## src/rtl/if_fetch_unit.sv

```systemverilog
// Instruction-fetch stage: owns the PC, runs the imem req/ack handshake and feeds IF/ID.
// Redirects squash wrong-path data. A stall that arrives with an ack parks the word in a one-entry buffer.
//
// state    | meaning
// ---------+----------------------------------------------------------------
// ST_FETCH | request outstanding at PC; deliver on ack
// ST_DROP  | redirected while waiting; keep old request up and discard its data
// ST_HOLD  | fetched word buffered behind a stall; no request issued
module if_fetch_unit #(
   parameter logic [31:0] RESET_PC = 32'h0000_0000
) (
   input  logic        clk_i,
   input  logic        rst_i,
   input  logic        stall_i,
   input  logic        branch_i,
   input  logic [31:0] branch_addr_i,
   input  logic        jump_i,
   input  logic [31:0] jump_addr_i,
   output logic        imem_req_o,
   output logic [31:0] imem_addr_o,
   input  logic        imem_ack_i,
   input  logic [31:0] imem_data_i,
   output logic [31:0] pc4addr_o,
   output logic [31:0] instr_o,
   output logic        instr_valid_o,
   output logic        flush_o
);

   typedef enum logic [1:0] {
      ST_FETCH = 2'd0,
      ST_DROP  = 2'd1,
      ST_HOLD  = 2'd2
   } state_t;

   state_t      state_q, state_d;
   logic [31:0] pc_q, pc_d;
   logic [31:0] drop_addr_q, drop_addr_d;
   logic [31:0] buf_instr_q, buf_instr_d;
   logic [31:0] buf_pc4_q, buf_pc4_d;

   logic        redirect;
   logic [31:0] target;
   logic [31:0] pc_plus4;

   assign redirect = jump_i | branch_i;
   assign target   = jump_i ? jump_addr_i : branch_addr_i;
   assign pc_plus4 = pc_q + 32'd4;

   always_ff @(posedge clk_i) begin
      if (rst_i) begin
         state_q     <= ST_FETCH;
         pc_q        <= RESET_PC;
         drop_addr_q <= RESET_PC;
         buf_instr_q <= 32'h0;
         buf_pc4_q   <= 32'h0;
      end else begin
         state_q     <= state_d;
         pc_q        <= pc_d;
         drop_addr_q <= drop_addr_d;
         buf_instr_q <= buf_instr_d;
         buf_pc4_q   <= buf_pc4_d;
      end
   end

   always_comb begin
      state_d       = state_q;
      pc_d          = pc_q;
      drop_addr_d   = drop_addr_q;
      buf_instr_d   = buf_instr_q;
      buf_pc4_d     = buf_pc4_q;
      imem_req_o    = 1'b0;
      imem_addr_o   = pc_q;
      instr_valid_o = 1'b0;
      instr_o       = 32'h0;
      pc4addr_o     = 32'h0;
      flush_o       = redirect & ~rst_i;

      case (state_q)
         ST_FETCH: begin
            imem_req_o  = 1'b1;
            imem_addr_o = pc_q;
            instr_o     = imem_data_i;
            pc4addr_o   = pc_plus4;
            if (redirect) begin
               pc_d = target;
               if (!imem_ack_i) begin
                  // the old request must stay on the bus until it is acked
                  drop_addr_d = pc_q;
                  state_d     = ST_DROP;
               end
            end else if (imem_ack_i) begin
               pc_d = pc_plus4;
               if (stall_i) begin
                  buf_instr_d = imem_data_i;
                  buf_pc4_d   = pc_plus4;
                  state_d     = ST_HOLD;
               end else begin
                  instr_valid_o = 1'b1;
               end
            end
         end
         ST_DROP: begin
            imem_req_o  = 1'b1;
            imem_addr_o = drop_addr_q;
            if (redirect) pc_d = target;
            if (imem_ack_i) state_d = ST_FETCH;
         end
         ST_HOLD: begin
            instr_o   = buf_instr_q;
            pc4addr_o = buf_pc4_q;
            if (redirect) begin
               pc_d    = target;
               state_d = ST_FETCH;
            end else if (!stall_i) begin
               instr_valid_o = 1'b1;
               state_d       = ST_FETCH;
            end
         end
         default: state_d = ST_FETCH;
      endcase

      if (rst_i) begin
         imem_req_o    = 1'b0;
         imem_addr_o   = RESET_PC;
         instr_valid_o = 1'b0;
         instr_o       = 32'h0;
         pc4addr_o     = 32'h0;
      end
   end

endmodule

```

## config.mk

```make
export PLATFORM = ihp-sg13g2
export DESIGN_NAME = if_fetch_unit
export DESIGN_NICKNAME = d
export VERILOG_FILES = /design/src/rtl/if_fetch_unit.sv
export SDC_FILE = /design/constraint.sdc
export NUM_CORES = 1
export LEC_CHECK = 0
export BUFFER_PORTS_ARGS = -buffer_cell sg13g2_buf_2
export CORE_MARGIN = 35
export CORE_UTILIZATION = 55
export CTS_BUF_LIST = sg13g2_buf_8
export CTS_CLUSTER_SIZE = 4
export DETAILED_ROUTE_END_ITERATION = 6
export HOLD_SLACK_MARGIN = 0.12
export PLACE_DENSITY = 0.81
export SLEW_MARGIN = 20
export SYNTH_ARGS = -nofsm -noshare
export SYNTH_HDL_FRONTEND = slang
export SYNTH_SLANG_ARGS = --single-unit
```

## constraint.sdc

```tcl
create_clock -name clk_i -period 1.4 [get_ports clk_i]
set_input_delay 0.14 -clock clk_i [delete_from_list [all_inputs] [get_ports clk_i]]
set_output_delay 0.14 -clock clk_i [all_outputs]
set_load 0.03 [all_outputs]
```

* Yosys cells after proc, flatten, opt, wreduce, memory -nomap -nowiden
Index checks and enable logic that the tools add are counted.
** Cells by class
- Reduce and logical (&&, ||, !) cells :: 8
- Multiplexer cells :: 27
- Bitwise logic cells :: 5
- Add/sub/neg operators :: 1
- Order comparisons :: 0
- Shift-type cells :: 0
- Equality and inequality tests :: 8
- Div/mod/pow operators :: 0
- Multipliers :: 0
** Operators with widths (count)
- $mux W32 :: 8
- $pmux W32 S2 :: 3
- $add A32 B3 Y32 const B :: 1
- $mux W2 :: 7
- $ne A3 B3 Y1 const B :: 4
- $mux W1 :: 7
- $pmux W2 S3 :: 1
- $reduce_and A3 Y1 :: 2
- $reduce_and A5 Y1 :: 1
- $reduce_and A4 Y1 :: 1
- $reduce_or A2 Y1 :: 2
- $not A1 Y1 :: 3
- $eq A2 B1 Y1 const B :: 1
- $eq A2 B2 Y1 const B :: 1
- $logic_not A2 Y1 :: 1
- $ne A2 B1 Y1 const B :: 1
- $ne A2 B2 Y1 const B :: 1
- $pmux W1 S2 :: 1
- $reduce_bool A2 Y1 :: 1
- $and A1 B1 Y1 :: 1
- $or A1 B1 Y1 :: 1
** Word-level totals
- Word-level logic and storage cells :: 54
- Bits in latches :: 0
- Output and inout bits :: 99
- Bits of input ports :: 102
- Bits in writable memories :: 0
- Register bits after elaboration :: 130
- ROM bits :: 0
- Memories :: 0

* Logic depth before layout (Yosys ltp)
Gate-level depths: netlist of run 1.
- Depth after elaboration :: 5
- Mapped depth :: 9
- Mapped depth without buffers :: 5

* Worst setup path after synthesis of run 1
Ideal clock, no wire load.
- Path kind :: reg-to-output
- Start point :: register pc_q[16]
- End point :: output port pc4addr_o[19]
- Path buffers :: 3
- Arrival time :: 1312 ps
- Stages on the path, launching flop included :: 9
- Required time :: 1260 ps
- Path slack :: -52 ps
- Cell sequence :: dfrbpq_1 -> buf_16 -> nand4_1 -> or4_1 -> buf_4 -> buf_16 -> nand3b_1 -> a21o_1 -> a21oi_1
** On the way
- Word-level cells in the longest chain between the ends :: 3
** Ends and longest elaborated chain
- from (decl) :: RTL line 36 : logic [31:0] pc_q, pc_d;
- from (signal assigned) :: RTL line 58 : pc_q <= pc_d;
- $add A32 B3 Y32 :: RTL line 47 : assign pc_plus4 = pc_q + 32'd4;
- $pmux W32 S2 :: RTL line 78 : case (state_q)
- $mux W32 :: RTL line 122 : if (rst_i) begin
- to (decl) :: RTL line 23 : output logic [31:0] pc4addr_o,
No other way between the ends.

* Worst setup path in the final report of run 1
- Start point :: register pc_q[3]
- End point :: output port pc4addr_o[31]
Same word-level chain as after synthesis.

==> results of run 1 <==
layout make-up:
class	count	area, µm²
multi-input combinational	928	9174
fill	827	3788
clock buffer	49	1156
inverter	11	72.58
clock inverter	2	10.89
timing repair buffer	583	7047
sequential	130	6389
tie	130	943.5
synth_stat cells, types with 9 or more instances:
cell / instances
a21oi_1: 210
buf_1: 77
buf_2: 37
buf_4: 21
dfrbpq_1: 130
inv_1: 10
mux2_1: 19
nand2_1: 311
nand2b_1: 21
nand3_1: 39
nand4_1: 29
nor2_1: 83
nor3_1: 33
nor4_1: 17
o21ai_1: 75
xnor2_1: 15
xor2_1: 9
critical path: stages, from the launching register on:
cell and delay [ns]:
dfrbpq_1 0.19, nand4_1 0.17, buf_4 0.16, buf_8 0.09, nor4_2 0.10, nand4_1 0.16
buf_4 0.13, nand4_1 0.06, nand4_1 0.18, buf_2 0.17
power breakdown:
group | total [mW] | internal [mW] | switching [mW]
clock | 3.96 | 2.56 | 1.40
sequential | 5.33 | 5.24 | 0.0984
combinational | 1.94 | 0.817 | 1.12
placed cells by master (no fill, tap or decap), types with 15 or more instances in the layout:
cell and n:
a21oi_1 137, a21oi_2 73, buf_1 210, buf_2 186, buf_4 53, buf_8 142, dfrbpq_1 119, dlygate4sd3_1 34
mux2_1 19, nand2_1 274, nand2_2 37, nand2b_1 21, nand3_1 39, nand4_1 29, nor2_1 67, nor2_2 17
nor3_1 23, nor4_2 20, o21ai_1 75, tiehi 130, xnor2_1 15
worst min path at each step:
| stage | cells past startpoint | end | slack, ns |
|---|---|---|---|
| floorplan | 2 | state_q[1] | 0.23 |
| global placement | 2 | drop_addr_q[4] | 0.29 |
| detailed placement | 2 | buf_instr_q[22] | 0.29 |
| CTS | 4 | pc_q[0] | 0.14 |
| global route | 4 | pc_q[27] | 0.16 |
| finish | 5 | pc_q[21] | 0.16 |
metal layers:
| metal | global-route usage, % | vias to the layer above | wire, µm |
|---|---|---|---|
| Metal1 | - | 5326 | - |
| Metal2 | 29.65 | 5865 | 29660 |
| Metal3 | 17.17 | 1363 | 25390 |
| Metal4 | 1.368 | 68 | 10120 |
| Metal5 | 0 | - | 369 |
through the flow:
stage / std cells / util (%) / hold WS, ns
2_1_floorplan: 1344 / - / 0.2288
3_3_place_gp: 1659 / 68.84 / 0.2853
3_5_place_dp: 1659 / 68.84 / 0.2901
4_1_cts: 1801 / 79.79 / 0.1404
5_1_grt: 1833 / 86.74 / 0.1614
6_report: 1833 / 86.74 / 0.1639
timing repair:
action,4_1_cts,5_1_grt
setup buffers,59,63
setup endpoints to repair,106,200
pin swaps,60,114
hold buffers,34,0
gates resized for setup,183,292
hold endpoints to repair,33,0
kinds of logic after synthesis:
kind of cell / Yosys count / synth area share, %
muxes: 19 / 2.117
AOI/OAI and AO/OA: 302 / 17.19
DFF: 130 / 39.10
xor gates and xnor gates: 24 / 2.139
buffers and inverters: 156 / 9.481
other: 1 / 0.04456
and+or+nand+nor: 583 / 29.92
registers in the layout, indices dropped and copies added, names as in the netlist:
register,count
buf_instr_q,32
buf_pc4_q,32
drop_addr_q,32
pc_q,32
state_q,2
==> run metrics, run 1 <==
DR DRC count=0; worst setup margin=-0.4630 ns; dpl ws=-0.06909 ns; Startpoint Class=flip-flop; DR vias=between 10000 and 15000; Routed Wire Length=65540 µm; Final Max Tran Viols=0; CTS clk-pin slew, worst paths=roughly 0.030 ns; Netlist cell types=35; post-DP HPWL=38150 µm; Hold Vio Cnt, Final=0; number of global-route vias before repair=around 11000; CTS tree=built; clk sink count=130; register area share after synthesis=between 30% and 40%; pins over their fanout limit=1; synth top area cells=dfrbpq_1 39%, nand2_1 14%, a21oi_1 12%, o21ai_1 4.2%, nor2_1 3.7%; H-tree levels=5; fin nets=roughly 1900; pin count of the biggest net entering global routing=17; grt ovf=0; CP required=1.26 ns; status=complete, but fails checks; worst-margin pin slew=about 0.24 ns; initial antenna violation count=0; Syn. warnings=1; peak supply drop=roughly 9000 µV; Setup TNS=-14.96 ns; Power Total=between 10 and 15 mW; # IOs=between 200 and 250; LEAKAGE=approximately 500 nW; Reg2Reg Setup Slack=-0.31 ns; Main synth FF type=dfrbpq_1; Worst setup startpoint=pc_q[3]; Chip Height=approximately 240 µm; die footprint=between 50000 and 60000 µm²; worst setup path end=pc4addr_o[31]; antenna-violating nets left=0; mean area per synthesized cell=between 10 and 15 µm²; Post-Syn Instances=~1200; WL/cell=35.76 µm; Placed Area=between 15000 and 20000 µm²; maximum buffer depth of the clock tree=3; GPL Wtd Cong=0.5756; min cycle time layout=1.863 ns; CP max FO=5; largest area contributor in the netlist=dfrbpq_1; pwr/cell area=around 450 nW/µm²; RSZ-0062 raised after global routing=yes; first-pass GRT wire length=just under 80000 µm; Register-to-Register Path Depth=15; First-pass DRT Iterations=5; total core area=28580 µm²; DR vias/cell=slightly below 7; Root Buffer=buf_8; clock skew=~0.011 ns; Final setup violation count=approximately 120; initial core utilization=approximately 57%; Area growth syn-to-layout=52.23%; share of post-route cells with drive strength above 1=a little under a third; gr usage total=around an eighth; post-synth top area share=approximately 39%; Tightest Hold Check Type=in2reg; Max Freq=536.8 MHz; Tapcell Cnt=0; Critical R2R Launch=pc_q[2]; FP Rows=44; Worst Hold Launch=branch_addr_i[21]; failing checks=max-fanout violations, negative setup slack; critical path class=reg2out; max_slew headroom=around nine tenths; Worst R2R End=buf_pc4_q[6]; DIE WIDTH=between 200 and 250 µm; antenna cells=0; Worst Setup End Kind=output port; Skew-Pair Late Insertion Delay=0.31 ns; Inserted Clock Buffers=49; Mapped Area=~16000 µm²; MaxCap Viol Count=0; First DRT Iteration DRCs=around 1400; Yosys reg bits=130; # port buffers=200; Post-Layout Inst Area=24790 µm²; worst path arrival time=1.72 ns; Final period util=133.1%
Power figures use the tool's default switching activity.
==> run 2, diff against run 1 <==
--- a/config.mk
+++ b/config.mk
@@ -7,8 +7,8 @@
 export LEC_CHECK = 0
 export BUFFER_PORTS_ARGS = -buffer_cell sg13g2_buf_2
 export CORE_MARGIN = 35
-export CORE_UTILIZATION = 55
-export CTS_BUF_LIST = sg13g2_buf_8
+export CORE_UTILIZATION = 52
+export CTS_BUF_LIST = sg13g2_buf_4 sg13g2_buf_8
 export CTS_CLUSTER_SIZE = 4
 export DETAILED_ROUTE_END_ITERATION = 6
 export HOLD_SLACK_MARGIN = 0.12
@@ -17,3 +17,4 @@
 export SYNTH_ARGS = -nofsm -noshare
 export SYNTH_HDL_FRONTEND = slang
 export SYNTH_SLANG_ARGS = --single-unit
+export TNS_END_PERCENT = 10
==> constraint.sdc (replaced) <==
create_clock -name clk_i -period 1.53 [get_ports clk_i]
set_input_delay 0.153 -clock clk_i [delete_from_list [all_inputs] [get_ports clk_i]]
set_output_delay 0.153 -clock clk_i [all_outputs]
set_load 0.03 [all_outputs]
==> run 2 against run 1 <==
The flow still finishes with violations (max-fanout violations, negative setup slack); total power is 13% lower; non-clock buffer count down 67; critical path depth down 2; global-route usage fell by 1.4 points; cell area shrank 11%; utilization decreased by 15 points; sequential share of layout area grew 3.0 points; largest power group unchanged; register-to-register slack improved by 0.17 ns.
==> run metrics, run 2 (synthesis gave the netlist of run 1 again) <==
pins over their fanout limit=1 (unchanged); Max Freq=between 500 and 600 MHz; antenna-violating nets left=0 (unchanged); Post-Layout Inst Area=22170 µm² (was 24790 µm²); pwr/cell area=440.3 nW/µm² (was 453.0 nW/µm²); Power Total=9.764 mW (was 11.23 mW); Root Buffer=buf_8 (unchanged); Inserted Clock Buffers=49 (unchanged); worst-margin pin slew=0.2714 ns (was 0.2377 ns); worst setup margin=-0.2828 ns (was -0.4630 ns); CP max FO=5 (unchanged); gr usage total=10.26% (was 11.69%); number of global-route vias before repair=10057 (was 10516); post-DP HPWL=37610 µm (was 38150 µm); H-tree levels=5 (unchanged); Worst Hold Launch=branch_i (was branch_addr_i[21]); # IOs=201 (unchanged); Critical R2R Launch=pc_q[2] (unchanged); LEAKAGE=684.7 nW (was 514.8 nW); dpl ws=0.04153 ns (was -0.06909 ns); maximum buffer depth of the clock tree=3 (unchanged); GPL Wtd Cong=0.5773 (was 0.5756); antenna cells=0 (unchanged); Setup TNS=-4.950 ns (was -14.96 ns); total core area=30710 µm² (was 28580 µm²); DR vias=10666 (was 12622); CP required=1.38 ns (was 1.26 ns); first-pass GRT wire length=72250 µm (was 78510 µm); grt ovf=0 (unchanged); worst path arrival time=1.66 ns (was 1.72 ns); Tightest Hold Check Type=in2reg (unchanged); Startpoint Class=flip-flop (unchanged); initial antenna violation count=0 (unchanged); min cycle time layout=between 1.5 and 2 ns; commonest non-fill, non-tap cell in the layout=nand2_1 (unchanged); failing checks=max-fanout violations, negative setup slack (unchanged); Worst Setup End Kind=output port (unchanged); Final setup violation count=29 (was 115); # port buffers=200 (unchanged); DIE WIDTH=247.0 µm (was 242.1 µm); fill count=1441 (was 827); pin count of the biggest net entering global routing=17 (unchanged); status=complete, but fails checks (unchanged); clock skew=0.009048 ns (was 0.01062 ns); MaxCap Viol Count=0 (unchanged); Tapcell Cnt=0 (unchanged); hold_ws=0.1643 ns (was 0.1639 ns); Hold Vio Cnt, Final=0 (unchanged); RSZ-0062 raised after global routing=yes (unchanged); CTS clk-pin slew, worst paths=0.02 ns (was 0.03 ns); Final period util=118.5%; Chip Height=247.0 µm (was 242.1 µm); First DRT Iteration DRCs=891 (was 1433); max_slew headroom=89.18% (was 90.52%); Placed Area=19290 µm² (was 19680 µm²); non-filler cells in the finished layout=1766 (was 1833); Skew-Pair Late Insertion Delay=0.31 ns (about the same); cell count after placement=1624 (was 1659); CTS tree=built (unchanged); fin nets=1868 (was 1935); clk sink count=130 (unchanged); critical path class=reg2out (unchanged); FP Rows=46 (was 44); First-pass DRT Iterations=5 (unchanged); share of post-route cells with drive strength above 1=21.69% (was 30.99%); Final Max Tran Viols=0 (unchanged); Final Util=72.19% (was 86.74%); die footprint=60990 µm² (was 58600 µm²); DR vias/cell=6.040 (was 6.886); most frequent cells in the layout=308 x nand2_1, 214 x buf_2, 203 x buf_1 (was 274 x nand2_1, 210 x buf_1, 186 x buf_2); Worst setup startpoint=pc_q[12] (was pc_q[3]); Area growth syn-to-layout=36.15% (was 52.23%); DR DRC count=0 (unchanged); initial core utilization=53.02% (was 56.98%); Routed Wire Length=50040 µm (was 65540 µm); WL/cell=28.33 µm (was 35.76 µm); peak supply drop=14100 µV (was 9040 µV)
[run 2: cell count changes in the layout (fill, tap and decap cells not counted), sizes merged]
cell | before | now
dlygate4sd3 | 34 | 36
buf | 598 | 529
[run 2: per-layer routing]
layer / wire length (µm) / vias to the layer above / GRT usage, %
Metal5: 152 / - / 0.05060
Metal4: 4440 / 20 / 0.8275
Metal3: 21570 / 634 / 15.99
Metal2: 23880 / 4834 / 25.16
Metal1: - / 5178 / -
[run 2: power by group]
part / total, mW / switching, mW / internal, mW
Clock: 3.52 / 1.18 / 2.34
Sequential: 4.86 / 0.0746 / 4.79
Combinational: 1.38 / 0.843 / 0.536
Total: 9.76 / 2.10 / 7.67
[run 2: final timing paths]
path / to / slack [ns] / cells past startpoint
worst max register to register: buf_pc4_q[10] / -0.14 / 16
worst min register to register: drop_addr_q[25] / 0.29 / 2
worst max-delay path: pc4addr_o[26] / -0.28 / 7
worst min-delay path: state_q[0] / 0.16 / 3
[run 2: worst max-delay path, cell delays in order (launching register included)]
cell and delay (ns):
dfrbpq_1 0.18, nand4_1 0.18, or4_1 0.27, buf_8 0.11
nor4_2 0.19, xnor2_1 0.19, a21oi_1 0.11, buf_2 0.13
[run 2: repair_timing]
item,CTS,global route
pin swaps,47,32
setup buffers,55,15
resized for setup,82,69
setup endpoints to repair,90,124
hold endpoints to repair,36,0
hold buffers,36,0
[run 2: area by class of cell]
cell class	instances	area [µm²]	area share, %
clock buffer	49	1156	5.212
clock inverter	2	10.89	0.04910
inverter	11	65.32	0.2946
multi-input combinational	928	8591	38.74
sequential	130	6381	28.78
tie	130	943.5	4.255
timing repair buffer	516	5026	22.67
